<file path="src/rtl/gate_pipe_if.sv">
// rtl/gate_pipe_if.sv - handshake bundle for gate_pipe
//
// Purpose: groups the operand input stream, the result output stream and
// the consumed-result counter of gate_pipe.
// Ports (design view, modport slave):
//   i_a          in   NINPUTS*WIDTH  packed operands, operand k = i_a[k*WIDTH +: WIDTH]
//   i_mode       in   3              bitwise operation select
//   i_in_valid   in   1              i_a/i_mode valid
//   o_in_ready   out  1              block accepts i_a/i_mode this cycle
//   o_y          out  WIDTH          result at the output stage
//   o_out_valid  out  1              o_y holds a valid result
//   i_out_ready  in   1              downstream consumes o_y this cycle
//   o_result_cnt out  16             results consumed since reset (wraps)
interface gate_pipe_if #(
    parameter int WIDTH   = 8,
    parameter int NINPUTS = 2
);
    logic [NINPUTS*WIDTH-1:0] i_a;
    logic [2:0]               i_mode;
    logic                     i_in_valid;
    logic                     o_in_ready;
    logic [WIDTH-1:0]         o_y;
    logic                     o_out_valid;
    logic                     i_out_ready;
    logic [15:0]              o_result_cnt;

    modport slave (
        input  i_a, i_mode, i_in_valid, i_out_ready,
        output o_in_ready, o_y, o_out_valid, o_result_cnt
    );

    modport master (
        output i_a, i_mode, i_in_valid, i_out_ready,
        input  o_in_ready, o_y, o_out_valid, o_result_cnt
    );
endinterface

</file>
<file path="src/rtl/gate_pipe.sv">
// rtl/gate_pipe.sv - elastic pipeline reducing NINPUTS operands with a bitwise gate
//
// Purpose: on each accepted transaction the NINPUTS operands are reduced
// bitwise according to i_mode, and the result travels through STAGES
// valid/data registers to the output. Stages advance independently so
// bubbles collapse under backpressure.
// Ports:
//   i_clk    in  1  clock, rising edge
//   i_rst_n  in  1  asynchronous active-low reset
//   bus      gate_pipe_if.slave  operand/result streams and result counter
module gate_pipe #(
    parameter int WIDTH   = 8,
    parameter int NINPUTS = 2,
    parameter int STAGES  = 2
) (
    input  logic         i_clk,
    input  logic         i_rst_n,
    gate_pipe_if.slave   bus
);

    logic [STAGES-1:0] r_vld;
    logic [WIDTH-1:0]  r_dat [STAGES];
    logic [15:0]       r_cnt;

    logic [WIDTH-1:0]  w_and;
    logic [WIDTH-1:0]  w_or;
    logic [WIDTH-1:0]  w_xor;
    logic [WIDTH-1:0]  w_result;
    logic [STAGES-1:0] w_adv;

    // Result is formed from the operands at acceptance and only the
    // finished value is carried down the pipe.
    always_comb begin
        w_and = '1;
        w_or  = '0;
        w_xor = '0;
        for (int k = 0; k < NINPUTS; k++) begin
            w_and = w_and & bus.i_a[k*WIDTH +: WIDTH];
            w_or  = w_or  | bus.i_a[k*WIDTH +: WIDTH];
            w_xor = w_xor ^ bus.i_a[k*WIDTH +: WIDTH];
        end
        case (bus.i_mode)
            3'd0:    w_result = w_and;
            3'd1:    w_result = w_or;
            3'd2:    w_result = w_xor;
            3'd3:    w_result = ~w_and;
            3'd4:    w_result = ~w_or;
            3'd5:    w_result = ~w_xor;
            3'd6:    w_result = '0;
            default: w_result = '1;
        endcase
    end

    // Stage i can move when the output is being consumed or any stage from
    // i to the end has a hole to absorb the shift. Written as a flat scan
    // rather than a chain so no signal depends on another bit of itself.
    always_comb begin
        w_adv = '0;
        for (int i = 0; i < STAGES; i++) begin
            w_adv[i] = bus.i_out_ready;
            for (int j = i; j < STAGES; j++) begin
                if (!r_vld[j]) begin
                    w_adv[i] = 1'b1;
                end
            end
        end
    end

    always_ff @(posedge i_clk or negedge i_rst_n) begin
        if (!i_rst_n) begin
            r_vld <= '0;
            r_cnt <= '0;
            for (int i = 0; i < STAGES; i++) begin
                r_dat[i] <= '0;
            end
        end else begin
            if (w_adv[0]) begin
                r_vld[0] <= bus.i_in_valid;
                r_dat[0] <= w_result;
            end
            for (int i = 1; i < STAGES; i++) begin
                if (w_adv[i]) begin
                    r_vld[i] <= r_vld[i-1];
                    r_dat[i] <= r_dat[i-1];
                end
            end
            if (r_vld[STAGES-1] && bus.i_out_ready) begin
                r_cnt <= r_cnt + 16'd1;
            end
        end
    end

    assign bus.o_in_ready   = w_adv[0];
    assign bus.o_y          = r_dat[STAGES-1];
    assign bus.o_out_valid  = r_vld[STAGES-1];
    assign bus.o_result_cnt = r_cnt;

endmodule
</file>
<file path="src/flat_wrapper.sv">
// flat-port wrapper written by rule: the top's interface ports become plain ports
module gate_pipe_flat 
#(
    parameter int WIDTH   = 8,
    parameter int NINPUTS = 2,
    parameter int STAGES  = 2
)
  (i_clk, i_rst_n, bus_i_a, bus_i_mode, bus_i_in_valid, bus_i_out_ready, bus_o_in_ready, bus_o_y, bus_o_out_valid, bus_o_result_cnt);
  gate_pipe_if #(.WIDTH(WIDTH), .NINPUTS(NINPUTS)) bus_i ();
  input  logic i_clk;
  input  logic i_rst_n;
  input wire logic [$bits(bus_i.i_a)-1:0] bus_i_a;
  input wire logic [$bits(bus_i.i_mode)-1:0] bus_i_mode;
  input wire logic [$bits(bus_i.i_in_valid)-1:0] bus_i_in_valid;
  input wire logic [$bits(bus_i.i_out_ready)-1:0] bus_i_out_ready;
  output wire logic [$bits(bus_i.o_in_ready)-1:0] bus_o_in_ready;
  output wire logic [$bits(bus_i.o_y)-1:0] bus_o_y;
  output wire logic [$bits(bus_i.o_out_valid)-1:0] bus_o_out_valid;
  output wire logic [$bits(bus_i.o_result_cnt)-1:0] bus_o_result_cnt;
  assign bus_i.i_a = bus_i_a;
  assign bus_i.i_mode = bus_i_mode;
  assign bus_i.i_in_valid = bus_i_in_valid;
  assign bus_i.i_out_ready = bus_i_out_ready;
  assign bus_o_in_ready = bus_i.o_in_ready;
  assign bus_o_y = bus_i.o_y;
  assign bus_o_out_valid = bus_i.o_out_valid;
  assign bus_o_result_cnt = bus_i.o_result_cnt;
  gate_pipe #(.WIDTH(WIDTH), .NINPUTS(NINPUTS), .STAGES(STAGES)) u_core (.i_clk(i_clk), .i_rst_n(i_rst_n), .bus(bus_i));
endmodule
</file>
<file path="config.mk">
export PLATFORM = asap7
export DESIGN_NAME = gate_pipe_flat
export DESIGN_NICKNAME = d
export VERILOG_FILES = /design/src/rtl/gate_pipe_if.sv /design/src/rtl/gate_pipe.sv /design/src/flat_wrapper.sv
export SDC_FILE = /design/constraint.sdc
export NUM_CORES = 1
export LEC_CHECK = 0
export BUFFER_PORTS_ARGS = -buffer_cell BUFx4_ASAP7_75t_R
export CAP_MARGIN = 20
export CORE_AREA = 0.5 0.5 9.3 9.5
export CORNER = BC
export CTS_BUF_LIST = BUFx2_ASAP7_75t_R BUFx4_ASAP7_75t_R BUFx8_ASAP7_75t_R
export DETAILED_ROUTE_END_ITERATION = 7
export DIE_AREA = 0 0 9.8 10
export GPL_TIMING_DRIVEN = 0
export PLACE_DENSITY = 0.76
export SYNTH_ARGS = -nofsm -noshare
export SYNTH_HDL_FRONTEND = slang
export SYNTH_SLANG_ARGS = --single-unit
</file>
<file path="constraint.sdc">
# times in ps, capacitances in fF
create_clock -name i_clk -period 520 [get_ports i_clk]
set_clock_uncertainty 20 [all_clocks]
set_input_delay 26 -clock i_clk [delete_from_list [all_inputs] [get_ports i_clk]]
set_output_delay 26 -clock i_clk [all_outputs]
set_load 1 [all_outputs]
</file>
<file path="asap7_excerpts/config.mk">
# Excerpt of asap7/config.mk
# The design's config.mk overrides what is set with ?=.
export DONT_USE_CELLS          = *x1p*_ASAP7* *xp*_ASAP7*
export DONT_USE_CELLS          += SDF* ICG*
export PLACE_DENSITY ?= 0.60
export MIN_ROUTING_LAYER       ?= M2
export MIN_CLK_ROUTING_LAYER   ?= M4
export MAX_ROUTING_LAYER       ?= M7
</file>
<file path="asap7_excerpts/tech.lef">
# Excerpt of asap7/lef/asap7_tech_1x_201209.lef
LAYER M2
  TYPE ROUTING ;
  DIRECTION HORIZONTAL ;
  WIDTH 0.018 ;
  PITCH 0.045 0.036 ;
END M2
LAYER M3
  TYPE ROUTING ;
  DIRECTION VERTICAL ;
  PITCH 0.036 ;
  WIDTH 0.018 ;
END M3
LAYER M4
  TYPE ROUTING ;
  DIRECTION HORIZONTAL ;
  PITCH 0.048 ;
  WIDTH 0.024 ;
END M4
LAYER M5
  TYPE ROUTING ;
  DIRECTION VERTICAL ;
  PITCH 0.048 ;
  WIDTH 0.024 ;
END M5
LAYER M6
  TYPE ROUTING ;
  DIRECTION HORIZONTAL ;
  PITCH 0.064 ;
  WIDTH 0.032 ;
END M6
LAYER M7
  TYPE ROUTING ;
  DIRECTION VERTICAL ;
  PITCH 0.064 ;
  WIDTH 0.032 ;
  TYPE ROUTING ;
  DIRECTION VERTICAL ;
END M7
# Excerpt of asap7/lef/asap7sc7p5t_28_R_1x_220121a.lef
SITE asap7sc7p5t
  CLASS CORE ;
  SIZE 0.054 BY 0.270 ;
END asap7sc7p5t
</file>
<file path="asap7_excerpts/setRC.tcl">
# Excerpt of asap7/setRC.tcl
# kohm/um and fF/um, for estimates until the routed wires are extracted.
set_layer_rc -layer M2 -resistance 4.62311E-02 -capacitance 1.84542E-01
set_layer_rc -layer M3 -resistance 3.63251E-02 -capacitance 1.53955E-01
set_layer_rc -layer M4 -resistance 2.03083E-02 -capacitance 1.89434E-01
set_layer_rc -layer M5 -resistance 1.93005E-02 -capacitance 1.71593E-01
set_layer_rc -layer M6 -resistance 1.18619E-02 -capacitance 1.76146E-01
set_layer_rc -layer M7 -resistance 1.25311E-02 -capacitance 1.47030E-01
set_wire_rc -signal -resistance 3.23151E-02 -capacitance 1.73323E-01
set_wire_rc -clock -resistance 5.13971E-02 -capacitance 1.44549E-01
</file>
<file path="asap7_excerpts/cells.lib">
/* An excerpt, not the whole library; the values are those that the flow read. Cells: for some kinds
   of gate, the type with the most instances after synthesis (run 1). Some cells of the worst setup
   path after synthesis (run 1) are included. Some of that path's arcs have their delay table, with
   only the index points near the path's slews and loads. All files have the units and conditions of
   the first. Everything else is left out. */
/* asap7/lib/NLDM/asap7sc7p5t_INVBUF_RVT_FF_nldm_220122.lib.gz */
library (asap7sc7p5t_INVBUF_RVT_FF_nldm_211120) {
  delay_model : table_lookup;
  capacitive_load_unit (1,ff);
  leakage_power_unit : "1pW";
  time_unit : "1ps";
  voltage_unit : "1V";
  input_threshold_pct_fall : 50;
  input_threshold_pct_rise : 50;
  nom_temperature : 0;
  nom_voltage : 0.77;
  output_threshold_pct_fall : 50;
  output_threshold_pct_rise : 50;
  slew_lower_threshold_pct_fall : 10;
  slew_lower_threshold_pct_rise : 10;
  slew_upper_threshold_pct_fall : 90;
  slew_upper_threshold_pct_rise : 90;
  operating_conditions (PVT_0P77V_0C) {
    process : 1;
    temperature : 0;
    voltage : 0.77;
  }
  lu_table_template (delay_template_7x7_x1) {
    variable_1 : input_net_transition;
    variable_2 : total_output_net_capacitance;
  }
  cell (BUFx2_ASAP7_75t_R) {
    area : 0.0729;
    leakage_power () {
      value : 86.9786;
    }
    pin (Y) {
      direction : output;
      function : "A";
    }
    pin (A) {
      direction : input;
      capacitance : 0.577042;
    }
  }
  cell (BUFx6f_ASAP7_75t_R) {
    area : 0.1458;
    pin (Y) {
      direction : output;
      function : "A";
      timing () {
        related_pin : "A";
        timing_sense : positive_unate;
        timing_type : combinational;
        cell_fall (delay_template_7x7_x1) {
          index_1 ("5, 10, 20");
          index_2 ("2.88, 5.76, 11.52");
          values ( \
            "11.6621, 13.293, 16.0337", \
            "13.3651, 14.9841, 17.745", \
            "16.4406, 18.0847, 20.795" \
          );
        }
      }
    }
    pin (A) {
      direction : input;
      capacitance : 1.33316;
    }
  }
  cell (INVx1_ASAP7_75t_R) {
    area : 0.04374;
    leakage_power () {
      value : 32.6162;
    }
    pin (Y) {
      direction : output;
      function : "!A";
    }
    pin (A) {
      direction : input;
      capacitance : 0.683716;
    }
  }
}
/* asap7/lib/NLDM/asap7sc7p5t_SIMPLE_RVT_FF_nldm_211120.lib.gz */
library (asap7sc7p5t_SIMPLE_RVT_FF_nldm_250407) {
  lu_table_template (delay_template_7x7) {
    variable_1 : input_net_transition;
    variable_2 : total_output_net_capacitance;
  }
  cell (OR3x1_ASAP7_75t_R) {
    area : 0.08748;
    pin (Y) {
      direction : output;
      function : "(A) + (B) + (C)";
      timing () {
        related_pin : "C";
        timing_sense : positive_unate;
        timing_type : combinational;
        cell_fall (delay_template_7x7) {
          index_1 ("10, 20, 40, 80");
          index_2 ("0.72, 1.44");
          values ( \
            "20.6325, 23.1986", \
            "22.3352, 24.8895", \
            "24.8863, 27.5249", \
            "28.8688, 31.6153" \
          );
        }
      }
    }
    pin (A) {
      direction : input;
      capacitance : 0.653695;
    }
    pin (B) {
      direction : input;
      capacitance : 0.613187;
    }
    pin (C) {
      direction : input;
      capacitance : 0.646268;
    }
  }
  cell (OR4x2_ASAP7_75t_R) {
    area : 0.11664;
    pin (Y) {
      direction : output;
      function : "(A) + (B) + (C) + (D)";
      timing () {
        related_pin : "D";
        timing_sense : positive_unate;
        timing_type : combinational;
        cell_fall (delay_template_7x7) {
          index_1 ("10, 20");
          index_2 ("1.44, 2.88, 5.76");
          values ( \
            "32.4115, 35.6892, 40.9294", \
            "33.878, 37.1541, 42.398" \
          );
        }
      }
    }
    pin (A) {
      direction : input;
      capacitance : 0.656953;
    }
    pin (B) {
      direction : input;
      capacitance : 0.61397;
    }
    pin (C) {
      direction : input;
      capacitance : 0.611683;
    }
    pin (D) {
      direction : input;
      capacitance : 0.629715;
    }
  }
  cell (OR5x1_ASAP7_75t_R) {
    area : 0.11664;
    pin (Y) {
      direction : output;
      function : "(A) + (B) + (C) + (D) + (E)";
      timing () {
        related_pin : "D";
        timing_sense : positive_unate;
        timing_type : combinational;
        cell_fall (delay_template_7x7) {
          index_1 ("5, 10");
          index_2 ("0.72, 1.44, 2.88");
          values ( \
            "31.0154, 34.1902, 39.3472", \
            "31.9488, 35.1254, 40.2692" \
          );
        }
      }
    }
    pin (A) {
      direction : input;
      capacitance : 0.56734;
    }
    pin (B) {
      direction : input;
      capacitance : 0.522478;
    }
    pin (C) {
      direction : input;
      capacitance : 0.520474;
    }
    pin (D) {
      direction : input;
      capacitance : 0.52088;
    }
    pin (E) {
      direction : input;
      capacitance : 0.561649;
    }
  }
  cell (XNOR2x1_ASAP7_75t_R) {
    area : 0.17496;
    pin (Y) {
      direction : output;
      function : "(A * B) + (!A * !B)";
      timing () {
        related_pin : "B";
        timing_sense : non_unate;
        timing_type : combinational;
        cell_rise (delay_template_7x7) {
          index_1 ("5, 10, 20");
          index_2 ("0.72, 1.44");
          values ( \
            "7.48955, 9.42992", \
            "8.69749, 10.626", \
            "10.4827, 12.7339" \
          );
        }
      }
    }
    pin (A) {
      direction : input;
      capacitance : 1.68122;
    }
    pin (B) {
      direction : input;
      capacitance : 1.69924;
    }
  }
}
/* asap7/lib/NLDM/asap7sc7p5t_SEQ_RVT_FF_nldm_220123.lib */
library (asap7sc7p5t_SEQ_RVT_FF_nldm_220123) {
  lu_table_template (delay_template_7x7) {
    variable_1 : input_net_transition;
    variable_2 : total_output_net_capacitance;
  }
  cell (DFFASRHQNx1_ASAP7_75t_R) {
    area : 0.37908;
    leakage_power () {
      value : 190.671;
    }
    pin (QN) {
      direction : output;
      function : "IQN";
      timing () {
        related_pin : "CLK";
        timing_sense : non_unate;
        timing_type : rising_edge;
        cell_fall (delay_template_7x7) {
          index_1 ("5, 10");
          index_2 ("0.72, 1.44, 2.88");
          values ( \
            "36.5224, 40.4407, 46.7566", \
            "38.0546, 41.9779, 48.2945" \
          );
        }
      }
    }
    pin (CLK) {
      direction : input;
      capacitance : 0.503152;
    }
    pin (D) {
      direction : input;
      capacitance : 0.623429;
    }
    pin (RESETN) {
      direction : input;
      capacitance : 0.802909;
    }
    pin (SETN) {
      direction : input;
      capacitance : 1.16446;
    }
    ff (IQN,IQNN) {
      clear : "!SETN";
      clocked_on : "CLK";
      next_state : "!D";
      preset : "!RESETN";
    }
  }
}
</file>
Word-level counts from Yosys, hierarchy flattened:

Cells that the tools add are included.

* memories: 0
* bits in latches: 0
* logic and storage cells: 24
* input bits: 23
* bits in writable memories: 0
* memory bits (read-only): 0
* bits in registers: 34

* multiplexer cells: 4
* divide/modulo/power cells: 0
* shift-type cells: 0
* magnitude comparators: 0
* equality and inequality tests: 6
* bitwise logic cells: 6
* multiply operators: 0
* add/subtract/negate cells: 1
* reduce and logical (&&, ||, !) cells: 2

Operators by type and width (number)
* 8-bit one-hot mux with 7 select lines: 1
* 8-bit inverter: 3
* 16-bit by 1-bit adder with 16-bit output (second input constant): 1
* 3-bit == test (second input constant): 3
* 8-bit AND: 1
* 8-bit OR: 1
* 8-bit XOR: 1
* 3-bit by 2-bit == test with 1-bit output (second input constant): 2
* 3-bit by 1-bit == test with 1-bit output (second input constant): 1
* 3-bit logical NOT: 1
* 1-bit two-way mux: 3
* 1-bit logical AND: 1

Depth between registers and ports, before layout:

Gate-level depths: netlist (run 1).

* depth after elaboration: 3
* depth in mapped cells: 6
* gate-level depth less buffers: 4

Least setup slack after synthesis (run 1):

No wires, ideal clock.

* path kind: reg2reg
* from: register u_core.r_cnt[2] (netlist: u_core.bus.o_result_cnt[2])
* to: register u_core.r_cnt[11] (netlist: u_core.bus.o_result_cnt[11])
* library setup time: 15.2 ps
* clock period less this slack: 203.0 ps
* cell stages (with the launch flop): 6
* path slack: 317.0 ps
* arrival: 167.8 ps
* path buffers: 1
* path through: DFFASRHQNx1 OR3x1 OR4x2 BUFx6f OR5x1 XNOR2x1

* longest elaborated chain between the ends: 1

Ends and longest elaborated chain
* from (decl): RTL line gate_pipe.sv:23 `logic [15:0] r_cnt;`
* from (signal assigned): RTL line gate_pipe.sv:88 `r_cnt <= r_cnt + 16'd1;`
* 16-bit by 1-bit adder with 16-bit output: RTL line gate_pipe.sv:88

Every way passes these cells.
A chain may end at the register's enable or synchronous reset.

Worst setup path after layout (run 1):

* from: register u_core.r_vld[1]
* to: output bus_o_in_ready

* longest elaborated chain between the ends: 1

Ends and longest elaborated chain
* from (decl): RTL line gate_pipe.sv:21 `logic [STAGES-1:0] r_vld;`
* from (signal, indexed assignment): RTL line gate_pipe.sv:83 `r_vld[i] <= r_vld[i-1];`
* 1-bit two-way mux: RTL line gate_pipe.sv:62 `if (!r_vld[j]) begin`
* to (decl): RTL line flat_wrapper.sv:16 `output wire logic [$bits(bus_i.o_in_ready)-1:0] bus_o_in_ready;`

Every way passes these cells.

Use of the excerpt's cells after synthesis (run 1):

Instances and area
* DFFASRHQNx1: number 34, area of all instances 12.889 µm²
* INVx1: number 34, area of all instances 1.487 µm²
* BUFx2: number 22, area of all instances 1.604 µm²
* OR3x1: number 11, area of all instances 0.962 µm²
* OR5x1: number 6, area of all instances 0.700 µm²
* XNOR2x1: number 5, area of all instances 0.875 µm²
* OR4x2: number 3, area of all instances 0.350 µm²
* BUFx6f: number 1, area of all instances 0.146 µm²
* other types (23): number 126, area of all instances 14.376 µm²
* all cells: number 242, area of all instances 33.388 µm²

Worst setup path after synthesis (run 1), arc by arc:

No wires, ideal clock.

* path kind: reg2reg
* clock arrival at the launching flip-flop: 0.0 ps

Arcs
* DFFASRHQNx1: pins CLK to QN, edges rise to fall, input transition 0.0 ps, fanout 3, output load 2.71 fF, cell delay 44.5 ps
* OR3x1: pins C to Y, edges fall to fall, input transition 25.9 ps, fanout 2, output load 1.27 fF, cell delay 25.1 ps
* OR4x2: pins D to Y, edges fall to fall, input transition 11.5 ps, fanout 3, output load 2.59 fF, cell delay 35.2 ps
* BUFx6f: pins A to Y, edges fall to fall, input transition 15.1 ps, fanout 10, output load 7.38 fF, cell delay 17.3 ps
* OR5x1: pins D to Y, edges fall to fall, input transition 9.9 ps, fanout 1, output load 1.70 fF, cell delay 36.0 ps
* XNOR2x1: pins B to Y, edges fall to rise, input transition 16.9 ps, fanout 1, output load 0.62 fF, cell delay 9.6 ps

* arrival: 167.8 ps
* required time: 484.8 ps
* path slack: 317.0 ps

==> qor.tcl, run 1 <==
set qor(criticalPathCategory) {reg2out}
set qor(core_area_sq_um) 77.9
set qor(min_period_ps) 222
set qor(worst_pin_slew_ps) 108
set qor(finalHoldViolations) 0
set qor(layout_commonest_cell) {BUFx4_ASAP7_75t_R}
set qor(clock.fmax_mhz) 4500
set qor(clk_pin_slew_worst_paths_ps) 21
set qor(vias_per_cell) 5.92
set qor(synth_seq_area_share_pct) 38.6
set qor(synth_area_sq_um) 33.4
set qor(timing.slew.headroom_pct) 66.2
set qor(final_nets) 354
set qor(critical_path_required_ps) 474
set qor(grt.busiest_layer) {M3}
set qor(pin_count_of_the_biggest_net_entering_global_routing) 35
set qor(use_m4_pct) 2.55
set qor(initial_utilization_pct) 42.8
set qor(number_of_clock_buffers_inserted_by_tritoncts) 5
set qor(floorplan.die.height_um) 10
set qor(reg2reg_from) {u_core.bus.o_result_cnt[2]}
set qor(crit_path_max_fanout) 10
set qor(maxCapViolCount) 0
set qor(drt_pass1_iterations) 3
set qor(regToRegEndpoint) {u_core.bus.o_result_cnt[14]}
set qor(clock_tree.htree_level_count) 2
set qor(cell_count_of_the_worst_reg_to_reg_path) 5
set qor(synth-warning-count) 1
set qor(first_global_vias) 2251
set qor(detailedRoute.firstIterationViolations) 27
set qor(antenna_cells_inserted) 0
set qor(post_synthesis_average_cell_area_sq_um) 0.138
set qor(worst_setup_path_end_kind) {output port}
set qor(dpl_worst_slack_ps) 310
set qor(cts-root-to-sink-buffers) 2
set qor(syn_to_final_growth_pct) 26.1
set qor(fin_hold_ws_ps) 6.27
set qor(grtUsageTotal_pct) 7.40
set qor(ant_nets) 0
set qor(status) {complete, no violations}
set qor(placementRows) 33
set qor(die_wd_um) 9.80
set qor(gr-usage-m3_pct) 15.9
set qor(leakage_nw) 22.3
set qor(wire_length_of_the_first_global_routing_pass_um) 951
set qor(route.detailed.wl_per_inst_um) 1.40
set qor(final-setup-viol-count) 0
set qor(max-vdd-ir-drop_uv) 1750
set qor(worst_slack_ps) 298
set qor(most_frequent_cells_in_the_layout) {43 x BUFx4_ASAP7_75t_R, 35 x BUFx2_ASAP7_75t_R, 34 x INVx1_ASAP7_75t_R, 34 x DFFASRHQNx1_ASAP7_75t_R, 34 x TIEHIx1_ASAP7_75t_R}
set qor(cts_tree) {done}
set qor(critical_path_arrival_ps) 176
set qor(drc) 0
set qor(die_ar_sq_um) 98.0
set qor(post-cts-setup-buffers) 0
set qor(syn_inst) 242
set qor(grt_setup_unrepaired) {no}
set qor(routed_wl_um) 557
set qor(route.vias.total) 2351
set qor(postSynthRegisterBits) 34
set qor(power.density_nw_per_um2) 8140
set qor(fraction_of_layout_cells_with_a_size_suffix_above_1_pct) 39.0
set qor(worst_hold_startpoint) {bus_i_a[1]}
set qor(place.detailed.hpwl_um) 435
set qor(grt_overflow) 0
set qor(ff2ff_setup_slack_ps) 308
set qor(ys_types) 31
set qor(design.portCount) 49
set qor(clock-sinks) 34
set qor(clock_tree.root_cell) {BUFx2_ASAP7_75t_R}
set qor(grt_util_m2_pct) 15.5
set qor(hold_path_depth) 4
set qor(place.port_buffers) 43
set qor(finalCritPeriodShare_pct) 42.7
set qor(clk-insertion-delay-late_ps) 37
set qor(fin_setup_tns_ps) 0
set qor(start_kind) {flop}
set qor(gp_congestion) 0.486
set qor(slew_viols_final) 0
set qor(holdCritPathClass) {in2reg}
set qor(worstHoldEndpoint) {u_core.r_dat[9]}
## how the worst max path moves through the flow
stage                                          start  slack (ps)                     endpoint  depth (start not counted)
after floorplan           u_core.bus.o_result_cnt[2]         317  u_core.bus.o_result_cnt[11]                          5
after global placement    u_core.bus.o_result_cnt[2]         311  u_core.bus.o_result_cnt[11]                          5
after detailed placement  u_core.bus.o_result_cnt[2]         310  u_core.bus.o_result_cnt[14]                          5
after CTS                            u_core.r_vld[1]         297               bus_o_in_ready                          5
after global routing                 u_core.r_vld[1]         290               bus_o_in_ready                          5
final                                u_core.r_vld[1]         298               bus_o_in_ready                          5
## registers in the layout (all words and copies together) (netlist names)
register	flops
u_core.bus.o_result_cnt	16
u_core.bus.o_y	8
u_core.r_dat	8
u_core.r_vld	2
## cell type report
type                       count  area (sq um)
buffer                        24          1.84
tie                           34          1.49
fill                         429          35.9
clock buffer                   7         0.510
multi-input combinational    149          17.1
inverter                      34          1.49
sequential                    34          12.9
tap                           66          1.92
timing repair buffer          49          4.83
## cells in the mapped netlist, drive strengths merged
cell type	count	area share, %
XNOR2	15	7.4
AOI21	10	3.5
OA21	8	2.4
OR3	13	3.7
NOR3	5	2.4
AND5	3	1.0
OR4	15	4.7
AO221	1	0.44
OA33	3	1.3
TIEHI	1	0.13
AO21	6	1.6
AND3	9	2.4
INV	34	4.5
OA211	4	1.4
AOI22	3	1.3
OR2	4	1.0
DFFASRHQN	34	39
OR5	6	2.1
MAJ	1	0.39
NAND2	21	5.5
OAI21	5	1.7
XOR2	6	2.9
BUF	24	5.5
OA31	3	2.0
NOR2	3	0.79
AND2	5	1.3
## cell families after synthesis
kind of cell,count (synthesis),share of synthesized area [%]
simple gates,84,24.9
buf+inv,58,9.96
compound gates,43,15.7
flops,34,38.6
xor+xnor,21,10.3
fa+ha+maj,1,0.393
other cells,1,0.131
## per-layer routing
| layer | part of all wire [%] | wire length [um] |
|---|---|---|
| M2 | 39 | 215 |
| M3 | 52 | 290 |
| M4 | 6.8 | 38 |
| M5 | 2.0 | 11 |
| M6 | 0 | 0 |
| M7 | 0 | 0 |
## where the power goes
part	internal (W)	switching, W
registers	0.000122	0.0000223
logic	0.0000897	0.0000608
clock network	0.0000179	0.0000302
total	0.000230	0.000113
## worst max-delay path, stage by stage (launching register included)
cell and delay [ps]:
DFFASRHQNx1_ASAP7_75t_R 41, BUFx2_ASAP7_75t_R 22, NOR3x1_ASAP7_75t_R 16, BUFx2_ASAP7_75t_R 30, INVx1_ASAP7_75t_R 12, BUFx4_ASAP7_75t_R 19
## what timing repair did
item	in CTS	in global routing
setup endpoints to repair	0	0
resized for setup	0	0
hold endpoints to repair	37	0
hold buffers	6	0
## stage by stage
stage | std cells | area [sq um] | utilization [%] | total power (W)
after detailed placement | 384 | 41.1 | 52.8 | 0.000297
after global routing | 397 | 42.1 | 54.0 | 0.000354
final | 397 | 42.1 | 54.0 | 0.000343
after floorplan | 275 | 34.8 | - | 0.000243
after global placement | 384 | 41.1 | 52.8 | 0.000295
after CTS | 397 | 42.1 | 54.0 | 0.000344
Power figures use the tool's default switching activity.
==> run 2: changes to the inputs <==
- PLACE_DENSITY: 0.76 -> 0.79
- clock period: 520 -> 190 ps (I/O delays scaled with it)
==> qor.tcl, run 2 (synthesis results as in run 1) <==
set qor(routed-wl-m4_um) 46 ;# +21%
set qor(drt_pass1_iterations) 3 ;# unchanged
set qor(wl_m2_um) 231 ;# +7.4%
set qor(clock.fmax_mhz) 4990
set qor(critical_path_arrival_ps) 204 ;# +28 ps
set qor(largest_register_ffs) 16 ;# unchanged
set qor(crit_path_max_fanout) 5 ;# -5
set qor(status) {finished with violations}
set qor(min_period_ps) 200
set qor(routed_wl_um) 583 ;# +4.7%
set qor(fill_cells) 415 ;# -3.3%
set qor(start_kind) {flop}
set qor(leakage_nw) 24.2 ;# +8.1%
set qor(worst_pin_slew_ps) 112 ;# +4.19 ps
set qor(finalCritPeriodShare_pct) 105
set qor(ant_nets) 0 ;# unchanged
set qor(placementRows) 33 ;# unchanged
set qor(wire_length_of_the_first_global_routing_pass_um) 1020 ;# +7.5%
set qor(detailedRoute.firstIterationViolations) 27 ;# unchanged
set qor(cts_tree) {done}
set qor(floorplan.die.height_um) 10 ;# unchanged
set qor(antenna_cells_inserted) 0 ;# unchanged
set qor(grt_setup_unrepaired) {yes}
set qor(initial_utilization_pct) 42.8 ;# unchanged
set qor(final-setup-viol-count) 11 ;# +11
set qor(critical_path_required_ps) 194 ;# -280 ps
set qor(place.detailed.hpwl_um) 433 ;# -0.41%
set qor(worst_slack_ps) -10.4 ;# -308 ps
set qor(most_frequent_cells_in_the_layout) {47 x BUFx2_ASAP7_75t_R, 43 x BUFx4_ASAP7_75t_R, 34 x INVx1_ASAP7_75t_R, 34 x DFFASRHQNx1_ASAP7_75t_R, 34 x TIEHIx1_ASAP7_75t_R}
set qor(fraction_of_layout_cells_with_a_size_suffix_above_1_pct) 43.1 ;# +4.1 points
set qor(clk-insertion-delay-late_ps) 37 ;# about the same
set qor(final_nets) 376 ;# +6.2%
set qor(cts-root-to-sink-buffers) 2 ;# unchanged
set qor(finalHoldViolations) 0 ;# unchanged
set qor(holdCritPathClass) {in2reg}
set qor(design.portCount) 49 ;# unchanged
set qor(clock_tree.root_cell) {BUFx2_ASAP7_75t_R}
set qor(hold_path_depth) 5 ;# +1
set qor(pin_count_of_the_biggest_net_entering_global_routing) 35 ;# unchanged
set qor(route.detailed.wl_per_inst_um) 1.39 ;# -0.83%
set qor(cell_count_of_the_worst_reg_to_reg_path) 5 ;# unchanged
set qor(criticalPathCategory) {reg2reg}
set qor(regToRegEndpoint) {u_core.bus.o_result_cnt[12]}
set qor(worstHoldEndpoint) {u_core.r_dat[10]}
set qor(grtUsageTotal_pct) 7.87 ;# +0.47 points
set qor(first_global_vias) 2369 ;# +5.2%
set qor(core_area_sq_um) 77.9 ;# unchanged
set qor(route.vias.total) 2501 ;# +6.4%
set qor(reg2reg_from) {u_core.bus.o_result_cnt[0]}
set qor(power.density_nw_per_um2) 22300 ;# +170%
set qor(maxCapViolCount) 0 ;# unchanged
set qor(timing.slew.headroom_pct) 64.9 ;# -1.3 points
set qor(ff2ff_setup_slack_ps) -10 ;# -319 ps
set qor(slew_viols_final) 0 ;# unchanged
set qor(worst_hold_startpoint) {bus_i_a[10]}
set qor(number_of_clock_buffers_inserted_by_tritoncts) 5 ;# unchanged
set qor(clk_pin_slew_worst_paths_ps) 21 ;# about the same
set qor(worst_setup_path_end_kind) {flop}
set qor(max-vdd-ir-drop_uv) 5950 ;# +240%
set qor(report.power.total_w) 0.000981 ;# +190%
set qor(failing_checks) {setup timing}
set qor(clock_tree.htree_level_count) 2 ;# unchanged
set qor(drc) 0 ;# unchanged
set qor(layout_commonest_cell) {BUFx2_ASAP7_75t_R}
set qor(clock-sinks) 34 ;# unchanged
set qor(dpl_worst_slack_ps) -15.7 ;# -325 ps
set qor(vias_per_cell) 5.97 ;# +0.79%
set qor(top_routing_layer_in_use) {M5}
set qor(m3_wirelength_um) 286 ;# -1.4%
set qor(fin_util_pct) 56.6 ;# +2.6 points
set qor(place.port_buffers) 43 ;# unchanged
set qor(grt_overflow) 0 ;# unchanged
set qor(die_wd_um) 9.80 ;# unchanged
set qor(die_ar_sq_um) 98.0 ;# unchanged
set qor(syn_to_final_growth_pct) 32.1
set qor(gp_congestion) 0.577 ;# +19%
[run 2: cell count changes in the layout (fill, tap and decap cells not counted), sizes merged]
cell  before  now
BUF       80  102
[run 2: power breakdown]
part           total [W]  leakage (nW)  internal, W  switching, W
Combinational   0.000465          19.8     0.000278      0.000187
Sequential      0.000385          4.09     0.000334     0.0000513
Clock           0.000132         0.304    0.0000489     0.0000827
[run 2: worst max path at each step]
stage	startpoint	endpoint	slack, ps
after floorplan	u_core.bus.o_result_cnt[2]	u_core.bus.o_result_cnt[11]	-10
after detailed placement	u_core.bus.o_result_cnt[2]	u_core.bus.o_result_cnt[11]	-16
after global routing	u_core.bus.o_result_cnt[1]	u_core.bus.o_result_cnt[7]	-13
final	u_core.bus.o_result_cnt[0]	u_core.bus.o_result_cnt[12]	-10
after CTS	u_core.bus.o_result_cnt[1]	u_core.bus.o_result_cnt[11]	-11
after global placement	u_core.bus.o_result_cnt[2]	u_core.bus.o_result_cnt[11]	-15
[run 2: critical path, cell delays in order (launching register included)]
cell	delay (ps)
DFFASRHQNx1_ASAP7_75t_R	46
OR3x1_ASAP7_75t_R	25
OR4x2_ASAP7_75t_R	37
BUFx6f_ASAP7_75t_R	17
OR3x1_ASAP7_75t_R	20
XNOR2x2_ASAP7_75t_R	21
[run 2: repair_timing]
item | 4_1_cts | 5_1_grt
endpoints found under the hold margin | 42 | 0
setup endpoints to repair | 19 | 15
pin swaps | 4 | 9
resized for setup | 5 | 2
setup buffers | 7 | 0
hold buffers | 21 | 0
gates cloned | 1 | 0
[run 2: final cells by class]
type / count / area (sq um) / area share [%]
Inverter: 34 / 1.49 / 3.37
Tap cell: 66 / 1.92 / 4.37
Sequential cell: 34 / 12.9 / 29.2
Buffer: 23 / 1.85 / 4.20
Multi-Input combinational cell: 149 / 17.3 / 39.2
Tie cell: 34 / 1.49 / 3.37
Clock buffer: 7 / 0.510 / 1.16
Timing Repair Buffer: 72 / 6.68 / 15.1
[run 2: metal layers]
metal,track usage (%),vias up
M1,-,995
M2,18.6,1345
M3,15.3,134
M4,1.81,27
M5,2.71,0
M6,0,0
M7,0,-
[run 2: through the flow]
step | area (sq um) | setup TNS (ps) | instances | hold WS [ps]
after floorplan | 34.8 | -59.1 | 275 | -27.4
after global placement | 41.1 | -127 | 384 | 2.57
after detailed placement | 41.1 | -140 | 384 | 2.34
after CTS | 44.0 | -74.4 | 420 | 1.62
after global routing | 44.1 | -125 | 419 | 1.16
final | 44.1 | -87.6 | 419 | 2.32
==> run 3: changes to the inputs <==
- CORE_AREA: 0.5 0.5 9.3 9.5 -> 0.5 0.5 7.2 12.2
- DIE_AREA: 0 0 9.8 10 -> 0 0 7.7 12.7
- SETUP_SLACK_MARGIN: unset -> 5.0
==> qor.tcl, run 3 (synthesis results as in run 1) <==
set qor(grt_setup_unrepaired) {yes}
set qor(most_frequent_cells_in_the_layout) {48 x BUFx4_ASAP7_75t_R, 42 x BUFx2_ASAP7_75t_R, 34 x INVx1_ASAP7_75t_R, 34 x DFFASRHQNx1_ASAP7_75t_R, 34 x TIEHIx1_ASAP7_75t_R}
set qor(ant_nets) 0 ;# unchanged
set qor(fraction_of_layout_cells_with_a_size_suffix_above_1_pct) 43.2 ;# +0.16 points
set qor(route.detailed.wl_per_inst_um) 1.40 ;# +0.62%
set qor(grt_overflow) 0 ;# unchanged
set qor(finalCritPeriodShare_pct) 104 ;# -1.3 points
set qor(first_global_vias) 2506 ;# +5.8%
set qor(drc) 0 ;# unchanged
set qor(detailedRoute.firstIterationViolations) 36 ;# +33%
set qor(report.power.total_w) 0.00101 ;# +2.6%
set qor(layout.area.seq_sq_um) 12.9 ;# unchanged
set qor(die_ar_sq_um) 97.8 ;# -0.21%
set qor(slew_viols_final) 0 ;# unchanged
set qor(start_kind) {flop}
set qor(crit_path_max_fanout) 9 ;# +4
set qor(largest_register_ffs) 16 ;# unchanged
set qor(clock_tree.htree_level_count) 2 ;# unchanged
set qor(gp_congestion) 0.554 ;# -3.9%
set qor(finalHoldViolations) 0 ;# unchanged
set qor(clk_pin_slew_worst_paths_ps) 15 ;# -6 ps
set qor(slowest_delay_ps) 44 ;# -2 ps
set qor(cts_tree) {done}
set qor(design.portCount) 49 ;# unchanged
set qor(final-setup-viol-count) 10 ;# -1
set qor(power.density_nw_per_um2) 22400 ;# +0.82%
set qor(place.port_buffers) 43 ;# unchanged
set qor(vias_per_cell) 5.64 ;# -5.5%
set qor(antenna_cells_inserted) 0 ;# unchanged
set qor(critical_path_required_ps) 197 ;# +3 ps
set qor(drt_pass1_iterations) 4 ;# +1
set qor(max-vdd-ir-drop_uv) 5970 ;# +0.20%
set qor(layout_commonest_cell) {BUFx4_ASAP7_75t_R}
set qor(cp_cell_sequence) {OR3x1 > OR4x2 > BUFx6f > OR3x1 > XNOR2x2}
set qor(timing.slew.headroom_pct) 65.1 ;# +0.25 points
set qor(fill_cells) 428 ;# +3.1%
set qor(status) {finished with violations}
set qor(clk-insertion-delay-late_ps) 40 ;# +3 ps
set qor(placementRows) 43 ;# +30%
set qor(critical_path_arrival_ps) 205 ;# about the same
set qor(critical_path.most_common_cell) {OR3x1_ASAP7_75t_R}
set qor(grtUsageTotal_pct) 8.24 ;# +0.38 points
set qor(maxCapViolCount) 0 ;# unchanged
set qor(leakage_nw) 24.2 ;# +0.15%
set qor(cts-root-to-sink-buffers) 2 ;# unchanged
set qor(fin_setup_tns_ps) -48.9 ;# +38.7 ps
set qor(worst_slack_ps) -8.01 ;# +2.39 ps
set qor(initial_utilization_pct) 43.3 ;# +0.46 points
set qor(number_of_clock_buffers_inserted_by_tritoncts) 5 ;# unchanged
set qor(holdCritPathClass) {in2reg}
set qor(wire_length_of_the_first_global_routing_pass_um) 1040 ;# +1.5%
set qor(min_period_ps) 198 ;# -2.39 ps
set qor(multi_input_comb_area_sq_um) 17.3 ;# unchanged
set qor(floorplan.die.height_um) 12.7 ;# +27%
set qor(final_nets) 377 ;# +0.27%
set qor(clock_tree.root_cell) {BUFx4_ASAP7_75t_R}
set qor(worst_pin_slew_ps) 112 ;# -0.788 ps
set qor(place.detailed.hpwl_um) 485 ;# +12%
set qor(cpMaxStageDelayCell) {DFFASRHQNx1_ASAP7_75t_R}
set qor(syn_to_final_growth_pct) 34.3
set qor(clock-sinks) 34 ;# unchanged
set qor(failing_checks) {setup timing}
set qor(fin_hold_ws_ps) 1.27 ;# -1.06 ps
set qor(die_wd_um) 7.70 ;# -21%
set qor(clock.fmax_mhz) 5050 ;# +1.2%
set qor(pin_count_of_the_biggest_net_entering_global_routing) 35 ;# unchanged
set qor(criticalPathCategory) {reg2reg}
set qor(routed_wl_um) 616 ;# +5.7%
set qor(worst_setup_path_end_kind) {flop}
set qor(core_area_sq_um) 77.1 ;# -1.1%
set qor(route.vias.total) 2482 ;# -0.76%
-- run 3: cell count changes in the layout (fill, tap and decap cells not counted), sizes merged --
cell / previous run / this run
BUF: 102 / 103
-- run 3: area by class of cell --
class | count | share of cell area (%)
Timing Repair Buffer | 73 | 15.0
Inverter | 34 | 3.32
Clock buffer | 7 | 1.46
Buffer | 23 | 4.13
Tap cell | 86 | 5.59
Tie cell | 34 | 3.32
Sequential cell | 34 | 28.7
Multi-Input combinational cell | 149 | 38.5
-- run 3: final timing paths --
check	from	endpoint	slack, ps	cells past startpoint
min in group asynchronous	i_rst_n	u_core.bus.o_result_cnt[14]	5	4
worst max register to register	u_core.bus.o_result_cnt[1]	u_core.bus.o_result_cnt[15]	-8	5
max in group asynchronous	i_rst_n	u_core.bus.o_y[3]	119	4
worst min-delay path	bus_i_a[10]	u_core.r_dat[10]	1	5
worst max-delay path	u_core.bus.o_result_cnt[1]	u_core.bus.o_result_cnt[15]	-8	5
worst min register to register	u_core.r_dat[9]	u_core.r_dat[9]	20	1
-- run 3: where the power goes --
| group | internal (W) | switching (W) |
|---|---|---|
| clock | 0.0000765 | 0.0000815 |
| combinational | 0.000274 | 0.000188 |
| sequential | 0.000335 | 0.0000511 |
| total | 0.000686 | 0.000320 |
-- run 3: per-stage QoR --
| stage | cells | setup WS, ps | instance area, sq um | utilization (%) |
|---|---|---|---|---|
| after floorplan | 275 | -9.60 | 34.8 | - |
| after global placement | 404 | -17.0 | 41.7 | 54.1 |
| after detailed placement | 404 | -19.7 | 41.7 | 54.1 |
| after CTS | 438 | -7.62 | 44.5 | 57.8 |
| after global routing | 440 | -11.9 | 44.8 | 58.2 |
| final | 440 | -8.01 | 44.8 | 58.2 |
-- run 3: timing repair --
| action | CTS | global route |
|---|---|---|
| hold buffers | 21 | 0 |
| endpoints found under the setup margin | 20 | 14 |
| endpoints found under the hold margin | 43 | 0 |
| resized for setup | 3 | 1 |
| pin swaps | 4 | 1 |
| setup buffers | 7 | 2 |
-- run 3: routing by layer --
layer,global-route usage (%),up-vias,wire length (um)
M7,0,-,0
M6,0,0,0
M5,2.16,0,14
M4,1.34,23,39
M3,20.8,153,377
M2,14.7,1312,184
M1,-,994,-
-- run 3: worst max-delay path: cells and delay by family, from the launching register on --
kind / cells / cell delay, ps
simple gates: 3 / 81
flops: 1 / 44
xor+xnor: 1 / 21
buf+inv: 1 / 18
